$ cat src/rtl/arith_issue_ctrl.sv
// Command front-end for the 16-bit arithmetic unit: registers operands, waits a
// per-operation settle time, captures results and keeps a multi-word carry/borrow chain.
module arith_issue_ctrl #(
    parameter int WIDTH    = 16,
    parameter int MUL_WAIT = 1,
    parameter int DIV_WAIT = 2
) (
    input  logic             clk,
    input  logic             rst_n,
    input  logic             i_cmd_valid,
    output logic             o_cmd_ready,
    input  logic [1:0]       i_cmd_op,
    input  logic [WIDTH-1:0] i_cmd_a,
    input  logic [WIDTH-1:0] i_cmd_b,
    input  logic             i_cmd_chain,
    input  logic             i_clear_chain,
    output logic             o_rsp_valid,
    input  logic             i_rsp_ready,
    output logic [WIDTH-1:0] o_rsp_result,
    output logic [WIDTH-1:0] o_rsp_aux,
    output logic [3:0]       o_rsp_flags,
    output logic             o_chain_carry,
    output logic             o_chain_borrow,
    output logic [WIDTH-1:0] o_au_in0,
    output logic [WIDTH-1:0] o_au_in1,
    output logic [1:0]       o_au_sel,
    output logic             o_au_carryin,
    output logic             o_au_borrowin,
    input  logic [WIDTH-1:0] i_au_result,
    input  logic [WIDTH-1:0] i_au_upper,
    input  logic [WIDTH-1:0] i_au_rem,
    input  logic             i_au_carryout,
    input  logic             i_au_borrowout,
    input  logic             i_au_ovf,
    input  logic             i_au_dbz
);

    localparam logic [1:0] OP_ADD = 2'b00;
    localparam logic [1:0] OP_SUB = 2'b01;
    localparam logic [1:0] OP_MUL = 2'b10;
    localparam logic [1:0] OP_DIV = 2'b11;

    localparam logic [2:0] MUL_CNT = 3'(MUL_WAIT);
    localparam logic [2:0] DIV_CNT = 3'(DIV_WAIT);

    typedef enum logic [1:0] {
        IDLE   = 2'b00,
        SETTLE = 2'b01,
        RESP   = 2'b10
    } state_t;

    state_t           r_state;
    logic [2:0]       r_cnt;
    logic             r_rsp_valid;
    logic [WIDTH-1:0] r_rsp_result;
    logic [WIDTH-1:0] r_rsp_aux;
    logic [3:0]       r_rsp_flags;
    logic             r_chain_carry;
    logic             r_chain_borrow;
    logic [WIDTH-1:0] r_au_in0;
    logic [WIDTH-1:0] r_au_in1;
    logic [1:0]       r_au_sel;
    logic             r_au_carryin;
    logic             r_au_borrowin;

    logic             w_accept;
    logic             w_capture;
    logic [2:0]       w_wait_load;
    logic [WIDTH-1:0] w_aux;

    assign w_accept  = i_cmd_valid && (r_state == IDLE);
    assign w_capture = (r_state == SETTLE) && (r_cnt == 3'd0);

    always_comb begin
        w_wait_load = 3'd0;
        w_aux       = '0;
        case (i_cmd_op)
            OP_MUL:  w_wait_load = MUL_CNT;
            OP_DIV:  w_wait_load = DIV_CNT;
            default: w_wait_load = 3'd0;
        endcase
        case (r_au_sel)
            OP_MUL:  w_aux = i_au_upper;
            OP_DIV:  w_aux = i_au_rem;
            default: w_aux = '0;
        endcase
    end

    // Operand/select registers stay at their last value after capture so the unit's outputs remain stable.
    always_ff @(posedge clk or negedge rst_n) begin
        if (!rst_n) begin
            r_state       <= IDLE;
            r_cnt         <= 3'd0;
            r_rsp_valid   <= 1'b0;
            r_rsp_result  <= '0;
            r_rsp_aux     <= '0;
            r_rsp_flags   <= 4'b0000;
            r_au_in0      <= '0;
            r_au_in1      <= '0;
            r_au_sel      <= OP_ADD;
            r_au_carryin  <= 1'b0;
            r_au_borrowin <= 1'b0;
        end else begin
            case (r_state)
                IDLE: begin
                    if (w_accept) begin
                        r_au_in0      <= i_cmd_a;
                        r_au_in1      <= i_cmd_b;
                        r_au_sel      <= i_cmd_op;
                        r_au_carryin  <= i_cmd_chain && (i_cmd_op == OP_ADD) && r_chain_carry;
                        r_au_borrowin <= i_cmd_chain && (i_cmd_op == OP_SUB) && r_chain_borrow;
                        r_cnt         <= w_wait_load;
                        r_state       <= SETTLE;
                    end
                end
                SETTLE: begin
                    if (r_cnt != 3'd0) begin
                        r_cnt <= r_cnt - 3'd1;
                    end else begin
                        r_rsp_result <= i_au_result;
                        r_rsp_aux    <= w_aux;
                        r_rsp_flags  <= {i_au_dbz, i_au_ovf, i_au_borrowout, i_au_carryout};
                        r_rsp_valid  <= 1'b1;
                        r_state      <= RESP;
                    end
                end
                RESP: begin
                    if (i_rsp_ready) begin
                        r_rsp_valid <= 1'b0;
                        r_state     <= IDLE;
                    end
                end
                default: begin
                    r_rsp_valid <= 1'b0;
                    r_state     <= IDLE;
                end
            endcase
        end
    end

    // The capture update takes priority over an external clear in the same cycle.
    always_ff @(posedge clk or negedge rst_n) begin
        if (!rst_n) begin
            r_chain_carry  <= 1'b0;
            r_chain_borrow <= 1'b0;
        end else if (w_capture) begin
            r_chain_carry  <= (r_au_sel == OP_ADD) && i_au_carryout;
            r_chain_borrow <= (r_au_sel == OP_SUB) && i_au_borrowout;
        end else if (i_clear_chain) begin
            r_chain_carry  <= 1'b0;
            r_chain_borrow <= 1'b0;
        end
    end

    assign o_cmd_ready    = (r_state == IDLE);
    assign o_rsp_valid    = r_rsp_valid;
    assign o_rsp_result   = r_rsp_result;
    assign o_rsp_aux      = r_rsp_aux;
    assign o_rsp_flags    = r_rsp_flags;
    assign o_chain_carry  = r_chain_carry;
    assign o_chain_borrow = r_chain_borrow;
    assign o_au_in0       = r_au_in0;
    assign o_au_in1       = r_au_in1;
    assign o_au_sel       = r_au_sel;
    assign o_au_carryin   = r_au_carryin;
    assign o_au_borrowin  = r_au_borrowin;

endmodule

$ cat config.mk
export PLATFORM = asap7
export DESIGN_NAME = arith_issue_ctrl
export DESIGN_NICKNAME = d
export VERILOG_FILES = /design/src/rtl/arith_issue_ctrl.sv
export SDC_FILE = /design/constraint.sdc
export NUM_CORES = 1
export LEC_CHECK = 0
export BUFFER_PORTS_ARGS = -buffer_cell BUFx2_ASAP7_75t_R
export CORE_AREA = 0.5 0.5 11.7 11.9
export CORNER = BC
export DETAILED_ROUTE_END_ITERATION = 12
export DIE_AREA = 0 0 12.2 12.4
export PLACE_DENSITY = 0.79
export SLEW_MARGIN = 20
export SYNTH_ARGS = -nofsm -noshare
export SYNTH_HDL_FRONTEND = slang
export SYNTH_SLANG_ARGS = --single-unit
$ cat constraint.sdc
# times in ps, capacitances in fF
create_clock -name clk -period 205 [get_ports clk]
set_input_delay 30.75 -clock clk [delete_from_list [all_inputs] [get_ports clk]]
set_output_delay 30.75 -clock clk [all_outputs]
set_load 2 [all_outputs]
After elaboration in Yosys (flattened, before gate mapping)
Cells that the tools add are included.

word-level totals
  bits in registers = 80
  input port bits = 92
  output and inout port bits = 76
  logic and storage cells = 63

cells by class
  add/subtract/negate cells = 1
  eq/ne operators = 12
  mux-type cells = 15
  bitwise operators = 2
  reductions and logical operators = 20

operator list
  kind                                                                   count
  16-bit case mux with 2 select lines                                    1
  2-bit equality test, second input constant                             5
  3-bit AND reduction                                                    3
  1-bit logical AND                                                      8
  2-bit by 1-bit equality test with 1-bit output, second input constant  3
  2-bit logical NOT                                                      3
  2-bit two-way mux                                                      3
  3-bit two-way mux                                                      2
  2-bit case mux with 3 select lines                                     1
  3-bit case mux with 2 select lines                                     1
  1-bit two-way mux                                                      5
  2-bit by 1-bit != test with 1-bit output, second input constant        2
  2-bit != test, second input constant                                   2
  2-bit case mux with 2 select lines                                     1
  2-bit AND reduction                                                    2
  2-bit nonzero test                                                     2
  3-bit logical NOT                                                      1
  1-bit case mux with 3 select lines                                     1
  3-bit nonzero test                                                     1
  3-bit by 1-bit subtractor with 3-bit output, second input constant     1
  1-bit inverter                                                         2

Depth between registers and ports, before layout
Gate-level depths: netlist of the first run.

  depth in word-level cells = 4
  depth in mapped cells = 7
  mapped depth without buffers = 4

Worst setup path after synthesis of the first run
No wires, ideal clock.

  path kind = reg-to-reg
  start point = reg r_cnt[0]
  end point = reg r_rsp_aux[7], in the netlist o_rsp_aux[7]
  arrival time = 155.0 ps
  required time = 190.4 ps
  path slack = 35.3 ps
  stages on the path, launching flop included = 7
  clock period less this slack = 169.7 ps
  path through = DFFASRHQNx1 AND3x1 AND3x4 BUFx6f BUFx12f AND3x1 AO21x2

on the way
  word-level cells in the longest chain between the ends = 3

RTL lines
  item                                  line  text
  start: declaration                    53    logic [2:0] r_cnt;
  start signal: assignment              112   r_cnt <= w_wait_load;
  start signal: assignment              118   r_cnt <= r_cnt - 3'd1;
  3-bit nonzero test                    117   if (r_cnt != 3'd0) begin
  1-bit inverter (no source line)       n/a
  2-bit AND reduction (no source line)  n/a
  end signal: assignment                121   r_rsp_aux <= w_aux;
  end: declaration                      56    logic [WIDTH-1:0] r_rsp_aux;

Every way passes these cells.
A chain may end at the register's enable or synchronous reset.

Final worst setup path of the first run
  start point = reg r_state[1]
  end point = out o_cmd_ready

on the way
  word-level cells in the longest chain between the ends = 1

RTL lines
  item                      line  text
  start: declaration        52    state_t r_state;
  start signal: assignment  92    r_state <= IDLE;
  start signal: assignment  113   r_state <= SETTLE;
  start signal: assignment  124   r_state <= RESP;
  2-bit logical NOT         155   assign o_cmd_ready = (r_state == IDLE);
  end: declaration          11    output logic o_cmd_ready,

Every way passes these cells.

==> results.py, run 1 <==
metrics = {
    "outcome": {
        "status": "complete, no violations",
    },
    "pwr": {
        "pwr_density_cell_mw_per_mm2": 39300,
        "ir_drop_v": 0.0170,
        "p_leak_nw": 34.7,
    },
    "cts": {
        "cts_tree": "done",
        "htreeDepth": 3,
        "numCtsBuffers": 9,
        "clockRootBuffer": "BUFx4",
        "path_clk_slew_ps": 18,
        "cts_max_path_buffers": 2,
        "clock_latency_ps": 46,
        "clock-sinks": 80,
    },
    "placement": {
        "placed_cells": 706,
        "hpwl_um": 880,
        "place_congestion": 0.562,
        "io_buffers": 167,
    },
    "worst_setup_path": {
        "startpoint_type": "register",
        "cp_max_fo": 8,
        "arrival_ps": 156,
        "crit_type": "reg -> out",
        "critical_path.max_stage_delay_ps": 62,
        "critical_path.cell_chain": "AND2x2, BUFx2",
        "cp.required_ps": 174,
        "end_kind": "output pin",
        "crit_slowest_cell": "DFFASRHQNx1",
    },
    "grt": {
        "grt_pass1_vias": 4313,
        "grt-ovfl-total": 0,
        "grt_pass1_wl_um": 1880,
        "grt_max_degree": 48,
        "grtUsageTotal_pct": 9.73,
    },
    "floorplanning": {
        "core.rowCount": 42,
        "die_y_um": 12.4,
        "pin_count": 168,
        "core_region_area_um2": 126,
        "die_w_um": 12.2,
        "die_area_um2": 151,
        "start_util_pct": 43.2,
    },
    "sta": {
        "holdWs_ps": 5.43,
        "setup_viol": 0,
        "tightest_slew_ps": 92.0,
        "slew_headroom_pct": 71.3,
        "period_minus_slack_ps": 186,
        "timing.final.crit_share_pct": 91.0,
        "fmaxAchievable_mhz": 5360,
        "rsz0062_at_grt": "false",
        "hold_viol": 0,
        "clock_skew_ps": 2.18,
        "drv_slew": 0,
        "tns_ps": 0,
    },
    "logic_synthesis": {
        "syn_area_per_cell_um2": 0.141,
        "async_reset_ff_share_pct": 100,
        "synth-seq-cells": 80,
        "synthTopCellsByCount": "AO21x1, INVx1, DFFASRHQNx1",
        "syn_inst": 388,
        "synth_flop_cell": "DFFASRHQNx1",
        "synth.distinct_cells": 27,
        "ys_seq_area_share_pct": 55.6,
        "ys_warn_count": 1,
        "synthTopCellsByArea": "DFFASRHQNx1, AO21x1, AND2x2",
        "synth_compound_area_share_pct": 16.9,
        "synth_xor_area_share_pct": 0,
        "synth.most_common_cell": "AO21x1",
        "synth_top_area_share_pct": 55.6,
        "synth_comb_area_leader": "simple AND/OR/NAND/NOR gates",
        "synthAdderAreaFrac_pct": 0,
        "synth_area_um2": 54.6,
        "synth-simple-area-share_pct": 17.0,
        "yosys.area.top_type": "DFFASRHQNx1",
    },
    "finish": {
        "nFillCells": 668,
        "areaGrowthSynthToFinish_pct": 34.6,
        "fin_cells": 722,
        "finalNetCount": 727,
        "num_antenna_cells": 0,
        "drive_above_1_share_pct": 44.4,
    },
    "routing": {
        "avgRoutedWirePerCell_um": 1.61,
        "wirelength_um": 1160,
        "drc_errors": 0,
        "ant_nets": 0,
        "drt_iter0_drc": 109,
        "route.vias.total": 4277,
        "via_per_inst": 5.92,
        "m3_length_um": 563,
        "wirelength_m2_um": 397,
        "m4_length_um": 113,
        "drtPass1Iterations": 4,
    },
    "min_path": {
        "hold_class": "in -> async",
    },
    "flow_run": {
        "cap_viol_max_count": 0,
    },
}
[final timing paths]
| check | slack, ps | start | cells past startpoint | endpoint |
|---|---|---|---|---|
| hold reg to reg | 43 | r_cnt[2] | 1 | r_cnt[2] |
| setup reg to reg | 21 | r_state[0] | 4 | o_rsp_aux[6] |
| min in group clk | 6 | i_cmd_a[10] | 3 | o_au_in0[10] |
| max in group asynchronous | 165 | rst_n | 3 | o_au_in0[5] |
| setup / recovery | 19 | r_state[1] | 2 | o_cmd_ready |
| hold / removal | 5 | rst_n | 3 | o_rsp_aux[1] |
[per-stage QoR]
step	util (%)	setup WS, ps	total power, mW	instance area, um^2
2_1_floorplan	-	35.3	2.15	58.0
3_3_place_gp	56.7	32.7	2.49	71.6
3_5_place_dp	56.7	29.7	2.51	71.6
4_1_cts	58.1	0.747	2.90	73.3
5_1_grt	58.2	12.6	3.00	73.4
6_report	58.2	18.5	2.89	73.4
[critical path, delay by kind of cell (launching register included)]
| family | cells | cell delay [ps] |
|---|---|---|
| buf+inv | 1 | 17 |
| simple gates | 1 | 29 |
| flops | 1 | 62 |
[metal layers]
metal  global-route usage [%]  share of wire, %
M2                       20.3                34
M3                       19.4                48
M4                       3.35               9.7
M5                       5.00               7.7
M6                          0                 0
M7                          0                 0
[cell usage in the layout (no fill, tap or decap), drive strengths merged]
cell type	netlist	routed
BUF	20	189
AO21	93	93
INV	83	85
DFFASRHQN	80	80
TIEHI	1	80
AND2	72	72
AND3	19	19
OA21	3	3
AND4	3	3
NAND2	3	3
AO32	2	2
AND5	2	2
NOR2	2	2
OR3	1	1
OA33	1	1
OAI22	1	1
OR2	1	1
AOI21	1	1
[area by class of cell]
class,count,area [um^2],area share (%)
repair buffers,177,13.3,18.1
clock inverters,2,0.146,0.199
well taps,84,2.45,3.34
tie cells,80,3.50,4.77
multi-input cells,204,18.5,25.2
clock buffers,12,1.56,2.12
flip-flops and latches,80,30.3,41.3
inverters,83,3.67,5.00
[cell families after synthesis]
group           after synthesis
compound gates              101
flops                        80
other cells                   1
buf+inv                     103
simple gates                103
[what timing repair did]
item,in CTS,in global routing
resized for setup,0,1
setup buffers,0,0
setup endpoints to repair,0,1
hold endpoints to repair,12,1
hold buffers,1,1
[power breakdown]
group | internal (mW) | leakage [nW] | switching (mW)
Sequential | 0.919 | 8.90 | 0.104
Combinational | 0.714 | 24.4 | 0.757
Clock | 0.197 | 1.39 | 0.193
[state kept, by name, indices dropped and copies added (netlist names), 2 cells and up]
name          count
r_state           2
o_rsp_flags       4
o_au_in1         16
o_rsp_result     16
o_rsp_aux        16
o_au_sel          2
o_au_in0         16
r_cnt             3
Note: power is estimated with default switching activity, not from simulation.
==> inputs of run 2 (changes only) <==
- CORE_AREA: 0.5 0.5 11.7 11.9 -> 0.5 0.5 12.3 12.5
- DIE_AREA: 0 0 12.2 12.4 -> 0 0 12.8 13
- MAX_ROUTING_LAYER: unset -> M5
- PLACE_DENSITY: 0.79 -> 0.73
==> run 2 against run 1 <==
Compared with the run above: clock power increased by 2%; hold slack got worse by 1.0 ps; setup slack got worse by 0.76 ps; first-iteration DRC count increased by 25%; global-route usage increased by 2.2 points; count of clock-buffer cells in the layout unchanged; combinational power about the same; via count increased by 0.61%; routed wire length increased by 3.4%; largest cell class unchanged.
==> results.py, run 2 (synthesis gave the netlist of run 1 again) <==
metrics = {
    "sta": {
        "drv_slew": 0,
        "clock_skew_ps": 2.86,
        "slew_headroom_pct": 64.6,
        "setup_viol": 0,
        "timing.final.crit_share_pct": 91.3,
        "rsz0062_at_grt": "false",
        "tightest_slew_ps": 113,
        "tns_ps": 0,
        "period_minus_slack_ps": 187,
        "hold_viol": 0,
        "fmaxAchievable_mhz": 5340,
    },
    "cts": {
        "clock_latency_ps": 47,
        "cts_tree": "done",
        "cts_setup_buffers": 0,
        "path_clk_slew_ps": 17,
        "clockRootBuffer": "BUFx4",
        "cts_max_path_buffers": 2,
        "numCtsBuffers": 9,
        "htreeDepth": 3,
        "clock-sinks": 80,
    },
    "worst_setup_path": {
        "cp.required_ps": 174,
        "worst-path-buf-inv": 1,
        "reg2reg_depth": 4,
        "cpLargestDelayFamily": "flip-flops",
        "reg2reg_from": "r_state[0]",
        "cp_max_fo": 8,
        "startpoint_type": "register",
        "crit_slowest_cell": "DFFASRHQNx1",
        "crit_type": "reg -> out",
        "arrival_ps": 156,
        "end_kind": "output pin",
        "critical_path.cell_chain": "AND2x2, BUFx2",
        "critical_path.max_stage_delay_ps": 63,
        "rr_endpoint": "o_rsp_aux[9]",
        "r2r_setup_slack_ps": 22,
    },
    "finish": {
        "layout_commonest_cell": "BUFx2",
        "finalNetCount": 727,
        "areaGrowthSynthToFinish_pct": 34.9,
        "final_util_pct": 52.9,
        "final_cell_mix": "BUFx2, AO21x1, INVx1, DFFASRHQNx1, TIEHIx1",
        "num_antenna_cells": 0,
        "drive_above_1_share_pct": 44.5,
    },
    "min_path": {
        "hp-start": "i_rsp_ready",
        "hold_class": "in -> reg",
        "hold_end": "r_state[1]",
        "min_path_cells": 3,
    },
    "grt": {
        "grtUsageTotal_pct": 11.9,
        "grt_max_degree": 47,
        "grt-ovfl-total": 0,
        "grt_pass1_wl_um": 1930,
        "grt_pass1_vias": 4294,
    },
    "routing": {
        "avgRoutedWirePerCell_um": 1.65,
        "drc_errors": 0,
        "drtPass1Iterations": 3,
        "wirelength_um": 1200,
        "via_per_inst": 5.91,
        "route.vias.total": 4303,
        "drt_iter0_drc": 136,
        "ant_nets": 0,
    },
    "floorplanning": {
        "die_y_um": 13,
        "core.rowCount": 44,
        "start_util_pct": 39.2,
        "pin_count": 168,
        "core_region_area_um2": 139,
        "die_area_um2": 166,
        "die_w_um": 12.8,
    },
    "placement": {
        "io_buffers": 167,
        "place_congestion": 0.603,
        "hpwl_um": 912,
    },
    "pwr": {
        "ir_drop_v": 0.00720,
        "pwr_density_cell_mw_per_mm2": 39500,
        "power.total_mw": 2.91,
        "p_leak_nw": 34.7,
    },
    "flow_run": {
        "cap_viol_max_count": 0,
    },
    "outcome": {
        "status": "complete, no violations",
    },
}
==> run 2: layer usage <==
metal,share of wire [%],routed length [um],global-route usage (%),vias up
M6,0,0,-,0
M2,35,424,18.7,2283
M3,48,580,18.6,277
M5,7.4,89,4.40,0
M4,8.9,107,3.40,125
M1,-,-,-,1618
M7,0,0,-,-
==> run 2: cell type report <==
class / count / area [um^2]
repair buffers: 177 / 13.2
clock inverters: 4 / 0.306
multi-input cells: 204 / 18.5
well taps: 88 / 2.57
clock buffers: 12 / 1.50
inverters: 83 / 3.67
flip-flops and latches: 80 / 30.3
tie cells: 80 / 3.50
fillers: 732 / 65.6
==> run 2: power by group <==
group / switching, mW / total [mW] / leakage, nW / internal [mW]
Sequential: 0.105 / 1.02 / 8.90 / 0.919
Combinational: 0.767 / 1.48 / 24.4 / 0.717
Clock: 0.206 / 0.398 / 1.43 / 0.192
==> run 2: worst min-delay path: cells and delay by family <==
family                 cells  cell delay (ps)
AO/OA/AOI/OAI              1               18
buffers and inverters      2               15
==> run 2: repair_timing <==
action                                 CTS  global route
endpoints found under the hold margin    2             5
setup endpoints to repair                1             0
gates resized for setup                  1             0
hold buffers                             1             1
==> run 2: per-stage QoR <==
step                hold WS [ps]  setup WS [ps]  std cells  cell area [um^2]
floorplan                   13.8           35.3        467              58.0
global placement            39.7           29.7        710              71.6
detailed placement          39.7           26.0        710              71.6
CTS                        0.726           15.7        727              73.5
global route               0.894           11.0        728              73.6
finish                      4.41           17.8        728              73.6
==> run 2: worst max-delay path by stage <==
stage               start          endpoint  slack (ps)  cells after the start
5_1_grt        r_state[0]       o_cmd_ready          11                      2
3_5_place_dp   r_state[0]  o_rsp_result[12]          26                      5
4_1_cts        r_state[1]       o_cmd_ready          16                      2
6_report       r_state[1]       o_cmd_ready          18                      2
2_1_floorplan    r_cnt[0]      o_rsp_aux[7]          35                      6
3_3_place_gp   r_state[0]   o_rsp_result[0]          30                      5
==> inputs of run 3 (changes only) <==
- HOLD_SLACK_MARGIN: unset -> 6.0
- RECOVER_POWER: unset -> 50
==> run 3 against run 2 <==
Compared with the run above: hold slack better by 5.0 ps; sequential share of layout area down 2.2 points; cell count up 7.7%; first-iteration DRC count down 13%; critical path depth up 3; critical path type is now reg -> reg; count of clock-buffer cells in the layout unchanged; design area up 5.5%; core utilization up 2.9 points; maximum frequency down 4.3%; largest cell class unchanged; combinational power about the same; highest routed layer unchanged; total power up 0.84%; clock skew down 0.10 ps.
==> results.py, run 3 (synthesis gave the netlist of run 1 again) <==
metrics = {
    "outcome": {
        "status": "complete, no violations",
    },
    "floorplanning": {
        "die_y_um": 13,
        "core.rowCount": 44,
        "die_area_um2": 166,
        "start_util_pct": 39.2,
        "core_region_area_um2": 139,
        "pin_count": 168,
        "die_w_um": 12.8,
    },
    "placement": {
        "hpwl_um": 912,
        "place_congestion": 0.603,
        "io_buffers": 167,
    },
    "worst_setup_path": {
        "cp_max_fo": 39,
        "startpoint_type": "register",
        "cp.required_ps": 239,
        "end_kind": "register",
        "crit_type": "reg -> reg",
        "arrival_ps": 230,
    },
    "routing": {
        "drtPass1Iterations": 3,
        "wirelength_um": 1240,
        "drt_iter0_drc": 118,
        "drc_errors": 0,
        "ant_nets": 0,
        "avgRoutedWirePerCell_um": 1.58,
        "route.vias.total": 4486,
        "via_per_inst": 5.72,
    },
    "pwr": {
        "p_leak_nw": 37.1,
        "pwr_density_cell_mw_per_mm2": 37700,
        "ir_drop_v": 0.00724,
    },
    "sta": {
        "tightest_slew_ps": 165,
        "period_minus_slack_ps": 196,
        "tns_ps": 0,
        "clock_skew_ps": 2.76,
        "slew_headroom_pct": 48.4,
        "setup_viol": 0,
        "timing.final.crit_share_pct": 95.5,
        "fmaxAchievable_mhz": 5110,
        "hold_viol": 0,
        "rsz0062_at_grt": "false",
        "drv_slew": 0,
    },
    "finish": {
        "areaGrowthSynthToFinish_pct": 42.3,
        "multiInputGateArea_um2": 18.5,
        "drive_above_1_share_pct": 49.0,
        "final_util_pct": 55.8,
        "seqCellArea_um2": 30.3,
        "layout_commonest_cell": "BUFx2",
        "finalNetCount": 783,
        "nFillCells": 711,
        "final_cell_mix": "BUFx2, AO21x1, INVx1, DFFASRHQNx1, TIEHIx1",
        "num_antenna_cells": 0,
    },
    "cts": {
        "cts_max_path_buffers": 2,
        "clock-sinks": 80,
        "path_clk_slew_ps": 18,
        "cts_tree": "done",
        "numCtsBuffers": 9,
        "clock_latency_ps": 47,
        "htreeDepth": 3,
        "clockRootBuffer": "BUFx4",
    },
    "grt": {
        "grt_pass1_vias": 4582,
        "grtUsageTotal_pct": 12.3,
        "grt_pass1_wl_um": 2000,
        "grt_max_degree": 47,
        "grt-ovfl-total": 0,
    },
    "min_path": {
        "hold_class": "in -> reg",
    },
    "flow_run": {
        "cap_viol_max_count": 0,
    },
}
[run 3: cell types whose count changed in the layout (fill, tap and decap cells not counted)]
cell   change
BUFx2     +58
BUFx3      -2
[run 3: layout make-up]
cell class / instances / area share (%)
Tie cell: 80 / 4.51
Clock inverter: 4 / 0.394
Multi-Input combinational cell: 204 / 23.8
Clock buffer: 12 / 1.93
Inverter: 83 / 4.73
Sequential cell: 80 / 39.1
Tap cell: 88 / 3.31
Timing Repair Buffer: 233 / 22.2
[run 3: path summary, 6_finish.rpt]
check / start / end / slack, ps / cells after the start
max reg2reg: r_state[0] / o_chain_borrow / 9 / 5
max in group asynchronous: rst_n / o_au_in0[4] / 135 / 3
max: r_state[0] / o_chain_borrow / 9 / 5
min: i_cmd_op[1] / o_au_sel[1] / 9 / 3
min reg2reg: r_cnt[2] / r_cnt[2] / 41 / 1
min in group asynchronous: rst_n / o_rsp_result[1] / 21 / 3
[run 3: through the flow]
| stage | instance area (um^2) | setup slack, ps | power (mW) | hold WS, ps | cells |
|---|---|---|---|---|---|
| 2_1_floorplan | 58.0 | 35.3 | 2.15 | 13.8 | 467 |
| 3_3_place_gp | 71.6 | 29.7 | 2.50 | 39.7 | 710 |
| 3_5_place_dp | 71.6 | 26.0 | 2.53 | 39.7 | 710 |
| 4_1_cts | 77.3 | 13.8 | 2.94 | 6.01 | 779 |
| 5_1_grt | 77.6 | 6.68 | 3.04 | 6.51 | 784 |
| 6_report | 77.6 | 9.28 | 2.93 | 9.37 | 784 |
[run 3: metal layers]
| layer | routed length, um | global-route usage, % |
|---|---|---|
| M2 | 438 | 19.1 |
| M7 | 0 | - |
| M5 | 83 | 4.32 |
| M6 | 0 | - |
| M4 | 101 | 3.25 |
| M3 | 615 | 19.8 |
[run 3: power breakdown]
group	internal (mW)	total, mW	leakage (nW)	switching (mW)
combinational	0.735	1.51	26.8	0.773
sequential	0.919	1.03	8.90	0.106
clock	0.192	0.397	1.43	0.206
total	1.85	2.93	37.1	1.08
[run 3: timing repair]
| item | 4_1_cts | 5_1_grt |
|---|---|---|
| hold buffers | 53 | 5 |
| resized for setup | 1 | 0 |
| endpoints found under the setup margin | 1 | 0 |
| setup buffers | 0 | 0 |
| endpoints found under the hold margin | 64 | 5 |
[run 3: worst max-delay path, stage by stage, from the launching register on]
cell and delay (ps):
DFFASRHQNx1 64, INVx2 18, AND3x4 42, AND4x1 26, AO21x1 12, BUFx2 13
